The PDK used here is ASAP7 with modified .lib files: the timing, capacitance and power values were changed, while the .lef, .gds and wire RC files are unchanged. All results below are for the modified .lib, and differ from what the original PDK gives.

`src/rtl/scaler_h_core.sv`:
```
// Horizontal 2-tap linear-interpolation scaler for a 12-bit pixel stream.
// Three register stages: input/segment state, decision+multiply, sum/round/output.
module scaler_h_core (
    input  logic        clk,
    input  logic        rst_n,
    input  logic [15:0] scale_step_h,
    input  logic [11:0] di_i,
    input  logic        de_i,
    input  logic        hs_i,
    input  logic        vs_i,
    output logic [11:0] do_o,
    output logic        de_o,
    output logic        hs_o,
    output logic        vs_o
);

    typedef enum logic [1:0] {SEG_WAIT, SEG_RUN, SEG_DRAIN} seg_state_t;

    seg_state_t  seg_state;
    logic [11:0] prev;
    logic [11:0] cur;
    logic [16:0] acc;
    logic [15:0] step;
    logic        line_active;
    logic        hs_pend;
    logic        vs_pend;

    logic        s2_de;
    logic        s2_hs;
    logic        s2_vs;
    logic [24:0] s2_p0;
    logic [23:0] s2_p1;

    logic        line_start;
    logic        pixel_in;
    logic        acc_ge;
    logic        acc_ge2;
    logic [15:0] step_in;
    logic [12:0] wt_prev;

    assign line_start = de_i & hs_i;
    assign pixel_in   = de_i & ~hs_i & line_active;
    assign acc_ge     = (acc[16:12] != 5'd0);
    assign acc_ge2    = (acc[16:13] != 4'd0);
    assign step_in    = (scale_step_h < 16'd1024) ? 16'd1024 : scale_step_h;
    assign wt_prev    = 13'd4096 - {1'b0, acc[11:0]};

    // A pixel arrival always takes priority over the segment decision of the same clock;
    // an arrival that interrupts an unfinished burst sends the old segment into DRAIN.
    always_ff @(posedge clk or negedge rst_n) begin
        if (!rst_n) begin
            seg_state   <= SEG_WAIT;
            prev        <= 12'd0;
            cur         <= 12'd0;
            acc         <= 17'd0;
            step        <= 16'd0;
            line_active <= 1'b0;
            hs_pend     <= 1'b0;
            vs_pend     <= 1'b0;
            s2_de       <= 1'b0;
            s2_hs       <= 1'b0;
            s2_vs       <= 1'b0;
        end else begin
            s2_de <= 1'b0;
            s2_hs <= 1'b0;
            s2_vs <= 1'b0;
            if (line_start) begin
                cur         <= di_i;
                acc         <= 17'd0;
                step        <= step_in;
                line_active <= 1'b1;
                hs_pend     <= 1'b1;
                vs_pend     <= vs_i;
                seg_state   <= SEG_WAIT;
            end else if (pixel_in) begin
                prev <= cur;
                cur  <= di_i;
                case (seg_state)
                    SEG_RUN: begin
                        if (acc_ge) begin
                            acc <= acc - 17'd4096;
                        end else begin
                            seg_state <= SEG_DRAIN;
                        end
                    end
                    SEG_DRAIN: seg_state <= SEG_DRAIN;
                    default:   seg_state <= SEG_RUN;
                endcase
            end else begin
                case (seg_state)
                    SEG_RUN: begin
                        if (acc_ge) begin
                            acc       <= acc - 17'd4096;
                            seg_state <= SEG_WAIT;
                        end else begin
                            acc     <= acc + {1'b0, step};
                            s2_de   <= 1'b1;
                            s2_hs   <= hs_pend;
                            s2_vs   <= vs_pend;
                            hs_pend <= 1'b0;
                            vs_pend <= 1'b0;
                        end
                    end
                    SEG_DRAIN: begin
                        if (acc_ge) begin
                            acc <= acc - 17'd4096;
                            if (!acc_ge2) begin
                                seg_state <= SEG_RUN;
                            end
                        end else begin
                            acc <= acc + {1'b0, step};
                        end
                    end
                    default: ;
                endcase
            end
        end
    end

    // Tap products are computed every clock; only those qualified by s2_de reach the output.
    always_ff @(posedge clk or negedge rst_n) begin
        if (!rst_n) begin
            s2_p0 <= 25'd0;
            s2_p1 <= 24'd0;
        end else begin
            s2_p0 <= 25'(prev) * 25'(wt_prev);
            s2_p1 <= 24'(cur) * 24'(acc[11:0]);
        end
    end

    always_ff @(posedge clk or negedge rst_n) begin
        if (!rst_n) begin
            do_o <= 12'd0;
            de_o <= 1'b0;
            hs_o <= 1'b0;
            vs_o <= 1'b0;
        end else begin
            de_o <= s2_de;
            hs_o <= s2_hs;
            vs_o <= s2_vs;
            do_o <= s2_de ? 12'((s2_p0 + {1'b0, s2_p1} + 25'd2048) >> 12) : 12'd0;
        end
    end

endmodule

```
`config.mk`:
```
export PLATFORM = asap7
export DESIGN_NAME = scaler_h_core
export DESIGN_NICKNAME = d
export VERILOG_FILES = /design/src/rtl/scaler_h_core.sv
export SDC_FILE = /design/constraint.sdc
export NUM_CORES = 1
export LEC_CHECK = 0
export BC_NLDM_LIB_FILES = /design/modified/asap7sc7p5t_AO_RVT_FF_nldm_211120.lib /design/modified/asap7sc7p5t_INVBUF_RVT_FF_nldm_220122.lib /design/modified/asap7sc7p5t_OA_RVT_FF_nldm_211120.lib /design/modified/asap7sc7p5t_SIMPLE_RVT_FF_nldm_211120.lib /design/modified/asap7sc7p5t_SEQ_RVT_FF_nldm_220123.lib
export BUFFER_PORTS_ARGS = -buffer_cell BUFx3_ASAP7_75t_R
export CORE_AREA = 1 1 27.3 27.5
export CORNER = BC
export CTS_CLUSTER_SIZE = 24
export DETAILED_ROUTE_END_ITERATION = 7
export DIE_AREA = 0 0 28.3 28.5
export GPL_ROUTABILITY_DRIVEN = 0
export SYNTH_ARGS = -nofsm -noshare
export SYNTH_HDL_FRONTEND = slang
export SYNTH_SLANG_ARGS = --single-unit
```
`constraint.sdc`:
```
# times in ps, capacitances in fF
create_clock -name clk -period 1135 [get_ports clk]
set_input_delay 170.25 -clock clk [delete_from_list [all_inputs] [get_ports clk]]
set_output_delay 170.25 -clock clk [all_outputs]
set_load 1 [all_outputs]
```
`asap7_excerpts/config.mk`:
```
# Some lines of asap7/config.mk
# The design's config.mk overrides what is set with ?=.
export DONT_USE_CELLS          = *x1p*_ASAP7* *xp*_ASAP7*
export DONT_USE_CELLS          += SDF* ICG*
export IO_PLACER_H             ?= M4
export IO_PLACER_V             ?= M5
export PLACE_DENSITY ?= 0.60
export MIN_ROUTING_LAYER       ?= M2
export MIN_CLK_ROUTING_LAYER   ?= M4
export MAX_ROUTING_LAYER       ?= M7
```
`asap7_excerpts/tech.lef`:
```
# Some lines of asap7/lef/asap7_tech_1x_201209.lef
LAYER M1
  TYPE ROUTING ;
  DIRECTION VERTICAL ;
  PITCH 0.036 ;
  WIDTH 0.018 ;
END M1
LAYER M2
  TYPE ROUTING ;
  DIRECTION HORIZONTAL ;
  WIDTH 0.018 ;
  PITCH 0.045 0.036 ;
END M2
LAYER M3
  TYPE ROUTING ;
  DIRECTION VERTICAL ;
  PITCH 0.036 ;
  WIDTH 0.018 ;
END M3
LAYER M4
  TYPE ROUTING ;
  DIRECTION HORIZONTAL ;
  PITCH 0.048 ;
  WIDTH 0.024 ;
END M4
LAYER M5
  TYPE ROUTING ;
  DIRECTION VERTICAL ;
  PITCH 0.048 ;
  WIDTH 0.024 ;
END M5
LAYER M6
  TYPE ROUTING ;
  DIRECTION HORIZONTAL ;
  PITCH 0.064 ;
  WIDTH 0.032 ;
END M6
LAYER M7
  TYPE ROUTING ;
  DIRECTION VERTICAL ;
  PITCH 0.064 ;
  WIDTH 0.032 ;
  TYPE ROUTING ;
  DIRECTION VERTICAL ;
END M7
# Some lines of asap7/lef/asap7sc7p5t_28_R_1x_220121a.lef
SITE asap7sc7p5t
  CLASS CORE ;
  SIZE 0.054 BY 0.270 ;
END asap7sc7p5t
```
`asap7_excerpts/setRC.tcl`:
```
# Some lines of asap7/setRC.tcl
# kohm/um and fF/um, for estimates until the routed wires are extracted.
set_layer_rc -layer M2 -resistance 4.62311E-02 -capacitance 1.84542E-01
set_layer_rc -layer M3 -resistance 3.63251E-02 -capacitance 1.53955E-01
set_layer_rc -layer M4 -resistance 2.03083E-02 -capacitance 1.89434E-01
set_layer_rc -layer M5 -resistance 1.93005E-02 -capacitance 1.71593E-01
set_layer_rc -layer M6 -resistance 1.18619E-02 -capacitance 1.76146E-01
set_layer_rc -layer M7 -resistance 1.25311E-02 -capacitance 1.47030E-01
set_wire_rc -signal -resistance 3.23151E-02 -capacitance 1.73323E-01
set_wire_rc -clock -resistance 5.13971E-02 -capacitance 1.44549E-01
```
`asap7_excerpts/modified/cells.lib`:
```
/* Modified .lib (not the original ASAP7 values) */
/* An excerpt, not the whole library; the values are the modified ones that the flow read. Cells:
   for some kinds of gate, the type with the most total area after synthesis. Some cells of the
   worst setup path after layout are included. Some of that path's arcs have their delay table, with
   only the index points near the path's slews and loads. Where several tables fit an arc's edges,
   the slowest sets its delay; tables that set no delay on this path are left out. Further tables
   are examples, with their first few index points only. Units and nominal conditions, the same in
   each file, are given once. Other cells, attributes and tables are omitted. */
/* /design/modified/asap7sc7p5t_AO_RVT_FF_nldm_211120.lib (modified) */
library (asap7sc7p5t_AO_RVT_FF_nldm_211120) {
  delay_model : table_lookup;
  capacitive_load_unit (1,ff);
  leakage_power_unit : "1pW";
  time_unit : "1ps";
  voltage_unit : "1V";
  input_threshold_pct_fall : 50;
  input_threshold_pct_rise : 50;
  nom_voltage : 0.77;
  output_threshold_pct_fall : 50;
  output_threshold_pct_rise : 50;
  slew_lower_threshold_pct_fall : 10;
  slew_lower_threshold_pct_rise : 10;
  slew_upper_threshold_pct_fall : 90;
  slew_upper_threshold_pct_rise : 90;
  lu_table_template (delay_template_7x7_x1) {
    variable_1 : input_net_transition;
    variable_2 : total_output_net_capacitance;
  }
  cell (AO21x1_ASAP7_75t_R) {
    area : 0.08748;
    leakage_power () {
      value : 53.3098;
    }
    pin (Y) {
      direction : output;
      function : "(A1 * A2) + (B)";
      timing () {
        related_pin : "B";
        timing_sense : positive_unate;
        timing_type : combinational;
        when : "(!A1 * A2)";
        cell_fall (delay_template_7x7_x1) {
          index_1 ("5, 10, 20");
          index_2 ("0.72, 1.44");
          values ( \
            "8.3921, 9.61458", \
            "9.01639, 10.2398", \
            "10.186, 11.4216" \
          );
        }
      }
    }
    pin (A1) {
      direction : input;
      capacitance : 0.682009;
    }
    pin (A2) {
      direction : input;
      capacitance : 0.69759;
    }
    pin (B) {
      direction : input;
      capacitance : 0.697909;
    }
  }
}
/* /design/modified/asap7sc7p5t_INVBUF_RVT_FF_nldm_220122.lib (modified) */
library (asap7sc7p5t_INVBUF_RVT_FF_nldm_211120) {
  lu_table_template (delay_template_7x7_x1) {
    variable_1 : input_net_transition;
    variable_2 : total_output_net_capacitance;
  }
  cell (BUFx2_ASAP7_75t_R) {
    area : 0.0729;
    leakage_power () {
      value : 48.708;
    }
    pin (Y) {
      direction : output;
      function : "A";
      timing () {
        related_pin : "A";
        timing_sense : positive_unate;
        timing_type : combinational;
        cell_rise (delay_template_7x7_x1) {
          index_1 ("5, 10");
          index_2 ("1.44, 2.88, 5.76");
          values ( \
            "10.1381, 11.9652, 15.2051", \
            "11.3563, 13.1787, 16.4205" \
          );
        }
      }
    }
    pin (A) {
      direction : input;
      capacitance : 0.461634;
    }
  }
  cell (INVx1_ASAP7_75t_R) {
    area : 0.04374;
    leakage_power () {
      value : 17.6127;
    }
    pin (Y) {
      direction : output;
      function : "!A";
      timing () {
        related_pin : "A";
        timing_sense : negative_unate;
        timing_type : combinational;
        cell_rise (delay_template_7x7_x1) {
          index_1 ("20, 40, 80, 160");
          index_2 ("0.72, 1.44");
          values ( \
            "7.20966, 9.59032", \
            "9.61356, 12.7705", \
            "12.9214, 17.2559", \
            "17.7395, 23.4934" \
          );
        }
      }
    }
    pin (A) {
      direction : input;
      capacitance : 0.642693;
    }
  }
}
/* /design/modified/asap7sc7p5t_OA_RVT_FF_nldm_211120.lib (modified) */
library (asap7sc7p5t_OA_RVT_FF_nldm_211120) {
  lu_table_template (delay_template_7x7_x1) {
    variable_1 : input_net_transition;
    variable_2 : total_output_net_capacitance;
  }
  cell (OA21x2_ASAP7_75t_R) {
    area : 0.10206;
    leakage_power () {
      value : 68.6679;
    }
    pin (Y) {
      direction : output;
      function : "(A1 * B) + (A2 * B)";
    }
    pin (A1) {
      direction : input;
      capacitance : 0.636908;
    }
    pin (A2) {
      direction : input;
      capacitance : 0.667945;
    }
    pin (B) {
      direction : input;
      capacitance : 0.655411;
    }
  }
  cell (OA222x2_ASAP7_75t_R) {
    area : 0.17496;
    pin (Y) {
      direction : output;
      function : "(A1 * B1 * C1) + (A1 * B1 * C2) + (A1 * B2 * C1) + (A1 * B2 * C2) + (A2 * B1 * C1) + (A2 * B1 * C2) + (A2 * B2 * C1) + (A2 * B2 * C2)";
      timing () {
        related_pin : "C1";
        timing_sense : positive_unate;
        timing_type : combinational;
        when : "(A1 * A2 * B1 * B2 * !C2)";
        cell_fall (delay_template_7x7_x1) {
          index_1 ("5, 10");
          index_2 ("1.44, 2.88");
          values ( \
            "15.7885, 17.651", \
            "16.7578, 18.6219" \
          );
        }
      }
    }
    pin (A1) {
      direction : input;
      capacitance : 0.672433;
    }
    pin (A2) {
      direction : input;
      capacitance : 0.627642;
    }
    pin (B1) {
      direction : input;
      capacitance : 0.626372;
    }
    pin (B2) {
      direction : input;
      capacitance : 0.579457;
    }
    pin (C1) {
      direction : input;
      capacitance : 0.629987;
    }
    pin (C2) {
      direction : input;
      capacitance : 0.595596;
    }
  }
}
/* /design/modified/asap7sc7p5t_SIMPLE_RVT_FF_nldm_211120.lib (modified) */
library (asap7sc7p5t_SIMPLE_RVT_FF_nldm_250407) {
  lu_table_template (delay_template_7x7) {
    variable_1 : input_net_transition;
    variable_2 : total_output_net_capacitance;
  }
  power_lut_template (power_template_7x7) {
    variable_1 : input_transition_time;
    variable_2 : total_output_net_capacitance;
  }
  cell (AND2x2_ASAP7_75t_R) {
    area : 0.08748;
    cell_leakage_power : 64.8865;
    leakage_power () {
      value : 64.8865;
    }
    pin (Y) {
      direction : output;
      function : "(A * B)";
      timing () {
        related_pin : "B";
        timing_sense : positive_unate;
        timing_type : combinational;
        cell_fall (delay_template_7x7) {
          index_1 ("5, 10");
          index_2 ("1.44, 2.88");
          values ( \
            "8.91482, 10.3505", \
            "9.96576, 11.4015" \
          );
        }
      }
    }
    pin (A) {
      direction : input;
      capacitance : 0.588148;
    }
    pin (B) {
      direction : input;
      capacitance : 0.600091;
    }
  }
  cell (FAx1_ASAP7_75t_R) {
    area : 0.20412;
    cell_leakage_power : 72.715;
    leakage_power () {
      value : 72.715;
    }
    pin (CON) {
      direction : output;
      function : "(!A * !B) + (!A * !CI) + (!B * !CI)";
      internal_power () {
        related_pin : "CI";
        rise_power (power_template_7x7) {
          index_1 ("5, 10, 20");
          index_2 ("0.72, 1.44");
          values ( \
            "0.766763, 0.772043", \
            "0.755479, 0.76376", \
            "0.737724, 0.749802" \
          );
        }
      }
    }
    pin (SN) {
      direction : output;
      function : "(A * B * !CI) + (A * !B * CI) + (!A * B * CI) + (!A * !B * !CI)";
      timing () {
        related_pin : "B";
        timing_sense : non_unate;
        timing_type : combinational;
        cell_fall (delay_template_7x7) {
          index_1 ("20, 40");
          index_2 ("1.44, 2.88");
          values ( \
            "33.9924, 49.4621", \
            "39.1316, 54.8172" \
          );
        }
      }
    }
    pin (A) {
      direction : input;
      capacitance : 2.24761;
    }
    pin (B) {
      direction : input;
      capacitance : 2.46618;
    }
    pin (CI) {
      direction : input;
      capacitance : 1.81642;
    }
  }
  cell (NAND2x1_ASAP7_75t_R) {
    area : 0.08748;
    cell_leakage_power : 40.1625;
    leakage_power () {
      value : 40.1625;
    }
    pin (Y) {
      direction : output;
      function : "(!A) + (!B)";
      timing () {
        related_pin : "A";
        timing_sense : negative_unate;
        timing_type : combinational;
        cell_rise (delay_template_7x7) {
          index_1 ("5, 10");
          index_2 ("0.72, 1.44");
          values ( \
            "7.91004, 9.95234", \
            "9.58186, 11.6364" \
          );
        }
      }
    }
    pin (A) {
      direction : input;
      capacitance : 0.927923;
    }
    pin (B) {
      direction : input;
      capacitance : 0.929273;
    }
  }
  cell (NOR2x1_ASAP7_75t_R) {
    area : 0.08748;
    cell_leakage_power : 45.4142;
    leakage_power () {
      value : 45.4142;
    }
    pin (Y) {
      direction : output;
      function : "(!A * !B)";
      timing () {
        related_pin : "B";
        timing_sense : negative_unate;
        timing_type : combinational;
        cell_fall (delay_template_7x7) {
          index_1 ("20, 40");
          index_2 ("1.44, 2.88");
          values ( \
            "6.5131, 8.89787", \
            "8.27463, 11.4042" \
          );
        }
      }
    }
    pin (A) {
      direction : input;
      capacitance : 1.18749;
    }
    pin (B) {
      direction : input;
      capacitance : 1.20357;
    }
  }
  cell (OR2x2_ASAP7_75t_R) {
    area : 0.08748;
    cell_leakage_power : 85.4392;
    leakage_power () {
      value : 85.4392;
    }
    pin (Y) {
      direction : output;
      function : "(A) + (B)";
    }
    pin (A) {
      direction : input;
      capacitance : 0.442072;
    }
    pin (B) {
      direction : input;
      capacitance : 0.440472;
    }
  }
  cell (OR3x1_ASAP7_75t_R) {
    area : 0.08748;
    pin (Y) {
      direction : output;
      function : "(A) + (B) + (C)";
      timing () {
        related_pin : "C";
        timing_sense : positive_unate;
        timing_type : combinational;
        cell_fall (delay_template_7x7) {
          index_1 ("5, 10, 20");
          index_2 ("0.72, 1.44, 2.88");
          values ( \
            "11.4539, 12.9428, 15.4132", \
            "11.9668, 13.4552, 15.9249", \
            "12.9544, 14.4359, 16.9068" \
          );
        }
      }
    }
    pin (A) {
      direction : input;
      capacitance : 0.503345;
    }
    pin (B) {
      direction : input;
      capacitance : 0.472154;
    }
    pin (C) {
      direction : input;
      capacitance : 0.497626;
    }
  }
  cell (TIEHIx1_ASAP7_75t_R) {
    area : 0.04374;
    cell_leakage_power : 0.648635;
    leakage_power () {
      value : 0.648635;
    }
    pin (H) {
      direction : output;
      function : "1";
    }
  }
  cell (XNOR2x2_ASAP7_75t_R) {
    area : 0.16038;
    cell_leakage_power : 152.821;
    leakage_power () {
      value : 152.821;
    }
    pin (Y) {
      direction : output;
      function : "(A * B) + (!A * !B)";
      internal_power () {
        related_pin : "B";
        rise_power (power_template_7x7) {
          index_1 ("5, 10, 20");
          index_2 ("1.44, 2.88, 5.76");
          values ( \
            "1.49907, 1.52273, 1.54281", \
            "1.48475, 1.507, 1.5283", \
            "1.47607, 1.49876, 1.52026" \
          );
        }
      }
    }
    pin (A) {
      direction : input;
      capacitance : 1.16882;
    }
    pin (B) {
      direction : input;
      capacitance : 1.09549;
    }
  }
  cell (XOR2x2_ASAP7_75t_R) {
    area : 0.16038;
    pin (Y) {
      direction : output;
      function : "(A * !B) + (!A * B)";
      timing () {
        related_pin : "A";
        timing_sense : non_unate;
        timing_type : combinational;
        cell_rise (delay_template_7x7) {
          index_1 ("20, 40, 80, 160");
          index_2 ("1.44, 2.88");
          values ( \
            "17.635, 19.3203", \
            "20.0887, 21.7606", \
            "23.6877, 25.3642", \
            "29.0694, 30.748" \
          );
        }
      }
    }
    pin (A) {
      direction : input;
      capacitance : 1.07549;
    }
    pin (B) {
      direction : input;
      capacitance : 1.16828;
    }
  }
}
/* /design/modified/asap7sc7p5t_SEQ_RVT_FF_nldm_220123.lib (modified) */
library (asap7sc7p5t_SEQ_RVT_FF_nldm_220123) {
  lu_table_template (delay_template_7x7) {
    variable_1 : input_net_transition;
    variable_2 : total_output_net_capacitance;
  }
  power_lut_template (passive_power_template_7x1) {
    variable_1 : input_transition_time;
  }
  cell (DFFASRHQNx1_ASAP7_75t_R) {
    area : 0.37908;
    leakage_power () {
      value : 152.537;
    }
    pin (QN) {
      direction : output;
      function : "IQN";
      timing () {
        related_pin : "CLK";
        timing_sense : non_unate;
        timing_type : rising_edge;
        cell_rise (delay_template_7x7) {
          index_1 ("5, 10");
          index_2 ("23.04, 46.08");
          values ( \
            "66.0672, 104.772", \
            "67.0253, 105.882" \
          );
        }
      }
    }
    pin (CLK) {
      direction : input;
      capacitance : 0.493089;
      internal_power () {
        when : "(!D * !RESETN * !SETN * !QN)";
        rise_power (passive_power_template_7x1) {
          index_1 ("5, 10");
          values ( \
            "0.518475, 0.510973" \
          );
        }
      }
    }
    pin (D) {
      direction : input;
      capacitance : 0.61096;
    }
    pin (RESETN) {
      direction : input;
      capacitance : 0.786851;
    }
    pin (SETN) {
      direction : input;
      capacitance : 1.14117;
    }
    ff (IQN,IQNN) {
      clear : "!SETN";
      clocked_on : "CLK";
      next_state : "!D";
      preset : "!RESETN";
    }
  }
}
```
The following results are with the modified .lib, not the original.
The excerpt's cells in the synthesized netlist

Instances and area:

| cell type                     | count | area (sq um) |
|---|---|---|
| DFFASRHQNx1                   | 128   | 48.522 |
| FAx1                          | 196   | 40.008 |
| XNOR2x2                       | 160   | 25.661 |
| NOR2x1                        | 275   | 24.057 |
| INVx1                         | 352   | 15.396 |
| BUFx2                         | 140   | 10.206 |
| XOR2x2                        | 61    | 9.783 |
| OR2x2                         | 106   | 9.273 |
| AO21x1                        | 79    | 6.911 |
| AND2x2                        | 68    | 5.949 |
| OR3x1                         | 54    | 4.724 |
| OA21x2                        | 39    | 3.980 |
| NAND2x1                       | 44    | 3.849 |
| OA222x2                       | 4     | 0.700 |
| TIEHIx1                       | 1     | 0.044 |
| types not in the excerpt (27) | 245   | 29.904 |
| total                         | 1952  | 238.966 |

Slew, load and delay along the final worst setup path

Extracted parasitics: loads include the wires, and delays are computed at the effective capacitance, not at the whole load.

Kind: register -> register
Clock arrival at the launching flip-flop: 48.8 ps

Arc by arc:

| cell type        | timing arc | edge in and out | wire delay to the input (ps) | slew at the input (ps) | fanout | output load (fF) | arc delay (ps) |
|---|---|---|---|---|---|---|---|
| DFFASRHQNx1      | CLK -> QN  | rise -> rise    | 0.0                          | 7.8                    | 41     | 41.19            | 94.4 |
| AND2x2           | B -> Y     | rise -> rise    | 5.8                          | 170.7                  | 2      | 1.91             | 21.5 |
| XNOR2x2          | B -> Y     | rise -> rise    | 0.1                          | 8.7                    | 10     | 13.17            | 23.4 |
| NOR2x1           | B -> Y     | rise -> fall    | 0.8                          | 29.7                   | 1      | 1.89             | 8.2 |
| FAx1             | CI -> CON  | fall -> rise    | 0.1                          | 14.3                   | 2      | 2.53             | 22.2 |
| FAx1             | CON -> SN  | rise -> fall    | 0.0                          | 38.2                   | 2      | 1.41             | 14.9 |
| INVx1            | A -> Y     | fall -> rise    | 0.1                          | 27.6                   | 1      | 0.72             | 8.1 |
| AND4x1           | C -> Y     | rise -> rise    | 0.0                          | 9.4                    | 4      | 7.02             | 25.6 |
| FAx1             | B -> SN    | rise -> fall    | 1.7                          | 33.0                   | 2      | 2.38             | 47.2 |
| XOR2x2           | A -> Y     | fall -> rise    | 0.2                          | 43.8                   | 1      | 1.99             | 21.0 |
| FAx1             | CI -> SN   | rise -> fall    | 0.2                          | 7.2                    | 5      | 4.77             | 65.5 |
| INVx1            | A -> Y     | fall -> rise    | 0.5                          | 83.4                   | 1      | 0.88             | 14.0 |
| [... 5 more ...] | -          | -               | -                            | -                      | -      | -                | - |
| MAJx2            | B -> Y     | fall -> fall    | 0.1                          | 30.1                   | 2      | 2.96             | 25.8 |
| OA221x2          | B2 -> Y    | fall -> fall    | 0.5                          | 12.4                   | 5      | 3.69             | 19.7 |
| OA21x2           | A1 -> Y    | fall -> fall    | 0.6                          | 12.3                   | 1      | 0.67             | 11.9 |
| OA222x2          | C1 -> Y    | fall -> fall    | 0.0                          | 4.9                    | 3      | 2.69             | 17.3 |
| OR3x1            | C -> Y     | fall -> fall    | 0.2                          | 10.0                   | 1      | 0.77             | 12.0 |
| AND4x1           | D -> Y     | fall -> fall    | 0.1                          | 5.6                    | 2      | 2.40             | 10.4 |
| AO21x1           | B -> Y     | fall -> fall    | 0.4                          | 9.7                    | 1      | 0.74             | 9.0 |
| AND3x1           | C -> Y     | fall -> fall    | 0.1                          | 4.0                    | 3      | 2.77             | 10.3 |
| AO21x1           | B -> Y     | fall -> fall    | 0.3                          | 10.7                   | 1      | 0.74             | 9.1 |
| AND2x2           | B -> Y     | fall -> fall    | 0.0                          | 4.1                    | 1      | 1.15             | 8.4 |
| OAI21x1          | A2 -> Y    | fall -> rise    | 0.1                          | 4.2                    | 2      | 1.83             | 7.1 |
| XNOR2x2          | B -> Y     | rise -> rise    | 0.1                          | 11.2                   | 1      | 0.67             | 13.3 |

Data arrival time: 637.4 ps
Required time: 1166.5 ps
Setup slack: 529.0 ps

The following results are with the modified .lib, not the original.
==> flow_summary.json <==
{
  "crit_end": "s2_p0[21]",
  "finalSetupTns_ps": 0,
  "r2r_slack_ps": 529,
  "synthDominantCellAreaShare": 0.2031,
  "period_minus_slack_ps": 606.0,
  "n_antenna_cell": 0,
  "cts_htree_levels": 4,
  "die_area_sq_um": 806.6,
  "yosysTopAreaCell": "DFFASRHQNx1",
  "drv_cap": 0,
  "syn_area_sq_um": 239.0,
  "cts_resized": 0,
  "wl_microns": 4428,
  "crit_cells": 27,
  "chipWidth_microns": 28.30,
  "hold_violations": 0,
  "cts_buffers": 17,
  "synthTopCellsByArea": "DFFASRHQNx1, FAx1, XNOR2x2",
  "path_max_fanout": 41,
  "drive_gt1_frac": 0.3031,
  "final_cell_mix": "INVx1, NOR2x1, FAx1",
  "die_h_microns": 28.50,
  "path_buf_inv": 2,
  "routed-wl-m4_microns": 270,
  "dpl.hpwl_microns": 3516,
  "ys_types": 42,
  "grt_max_degree": 79,
  "cp.required_ps": 1166,
  "synth-async-reset-ratio": 1.000,
  "first_pass_iters": 4,
  "synthFlopType": "DFFASRHQNx1",
  "crit_family": "adder cells",
  "area_growth_syn_to_layout_pct": 6.144,
  "worstMarginPinSlew_ps": 209.4,
  "r2r-start": "acc[0]",
  "rows": 97,
  "cts_setup_buffers": 0,
  "grt.overflow.total": 0,
  "avgSynthCellArea_sq_um": 0.1224,
  "finalClockSkew_ps": 11.64,
  "wl_m3_microns": 2391,
  "fin_util": 0.3690,
  "slew_headroom": 0.3457,
  "startpoint": "acc[0]",
  "coreArea_sq_um": 687.3,
  "final_max_slew_viol_count": 0,
  "root_buffer": "BUFx8",
  "routed_via_density": 6.628,
  "hold_class": "register to register",
  "slowest_stage": "DFFASRHQNx1",
  "boundaryPins": 48,
  "holdCritStartpoint": "s2_de",
  "drtAntennaViolNets": 0,
  "reg2reg_depth": 27,
  "cp-start-kind": "register",
  "grtUsageTotal": 0.06894,
  "worstSetupPathType": "register to register",
  "portBuffers": 47,
  "drt_iter0_drc": 414,
  "wl_per_cell_microns": 1.960,
  "rsz0062_at_grt": "no",
  "cp_slowest_stage_delay_ps": 94,
  "fin_crit_sh": 0.5339,
  "fmax_mhz": 1650,
  "clock_latency_ps": 51,
  "setup_viol": 0,
  "worstReg2RegEnd": "s2_p0[21]",
  "yosysSeqAreaShare": 0.2031,
  "synth_cells": 1952,
  "grt_pass1_wl_microns": 7299,
  "cts_tree": "built",
  "first_global_vias": 14656,
  "crit_top_cell": "FAx1",
  "route.detailed.drc": 0,
  "yosys_register_bits": 128,
  "cts_hold_buf": 0,
  "wl_m2_microns": 1708,
  "start_util": 0.3477,
  "endpoint_kind": "register",
  "cts.sinks": 128,
  "finalNetCount": 2232,
  "status": "finished, final reports clean",
  "clockBufferDepth": 2,
  "clk_pin_slew_worst_paths_ps": 8,
  "final_common_cell": "INVx1",
  "yosys_warnings": 1,
  "via_count": 14972,
  "cp.arrival_ps": 637
}
-- kinds of logic (layout without fill, tap and decap cells) --
kind of cell               count (synthesis)  after routing  synth area share
xor gates and xnor gates                 223            223            0.1498
DFF                                      128            128            0.2031
adders and majority gates                259            259            0.2020
other                                      1            128         0.0001830
and+or+nand+nor                          622            622            0.2313
buffers and inverters                    495            432            0.1085
AOI/OAI and AO/OA                        224            224            0.1052
-- stage by stage --
| step | hold slack [ps] | instance area [sq um] | setup slack, ps | instances |
|---|---|---|---|---|
| 6_report | 20.14 | 253.6 | 529.0 | 2259 |
| 5_1_grt | 21.05 | 253.6 | 505.5 | 2259 |
| 4_1_cts | 20.81 | 253.6 | 536.6 | 2259 |
| 3_5_place_dp | 20.36 | 245.3 | 544.2 | 2227 |
| 3_3_place_gp | 20.59 | 245.3 | 551.7 | 2227 |
| 2_1_floorplan | 19.87 | 244.5 | 627.8 | 2079 |
-- cell usage after synthesis, types with 2 or more instances --
cell           n
NOR2x1       275
AO21x1        79
AOI22x1        4
OA222x2        4
XNOR2x1        2
MAJx2         63
AO221x1       12
BUFx3          2
FAx1         196
AO33x2         2
AOI211x1       3
OA21x2        39
OR3x1         54
INVx1        352
OA211x2       13
NAND2x1       44
OR4x1         10
OA31x2         2
BUFx2        140
XOR2x2        61
AO32x1         9
OAI22x1        6
AND4x1         7
AND5x1         6
AOI21x1       13
OAI21x1       22
XNOR2x2      160
DFFASRHQNx1  128
OA22x2         9
AND3x1        44
OR2x2        106
AO22x1         5
AND2x2        68
OR5x1          4
-- registers in the layout, indices dropped and copies added, names as in the netlist --
register / count
hs_o: 1
s2_p1: 24
step: 16
cur: 12
s2_vs: 1
prev: 12
seg_state: 2
line_active: 1
s2_de: 1
s2_p0: 24
s2_hs: 1
hs_pend: 1
de_o: 1
do_o: 12
vs_o: 1
vs_pend: 1
acc: 17
-- metal layers --
metal / GRT usage / up-vias / share of wire
M3: 0.1485 / 604 / 0.54
M7: 0 / - / 0
M1: - / 5514 / -
M5: 0.01244 / 0 / 0.013
M2: 0.1583 / 8816 / 0.39
M6: 0 / 0 / 0
M4: 0.01471 / 38 / 0.061
-- cell type report --
| cell class | instances | area [sq um] |
|---|---|---|
| clock inverter | 10 | 1.633 |
| multi-input combinational | 1328 | 164.5 |
| fill | 3255 | 433.7 |
| timing repair buffer | 48 | 4.199 |
| tap | 243 | 7.086 |
| tie | 128 | 5.599 |
| inverter | 352 | 15.40 |
| clock buffer | 22 | 6.736 |
| sequential | 128 | 48.52 |
-- worst min path at each step --
stage,endpoint,slack [ps],cells past startpoint
after global routing,hs_o,21,1
after CTS,vs_o,21,1
after detailed placement,hs_o,20,1
after global placement,vs_o,21,1
final,do_o[10],20,1
after floorplan,hs_o,20,1
Power is left out: the tool's default activity adds up to more than one toggle a clock period on the data nets, which glitch-free logic cannot reach.
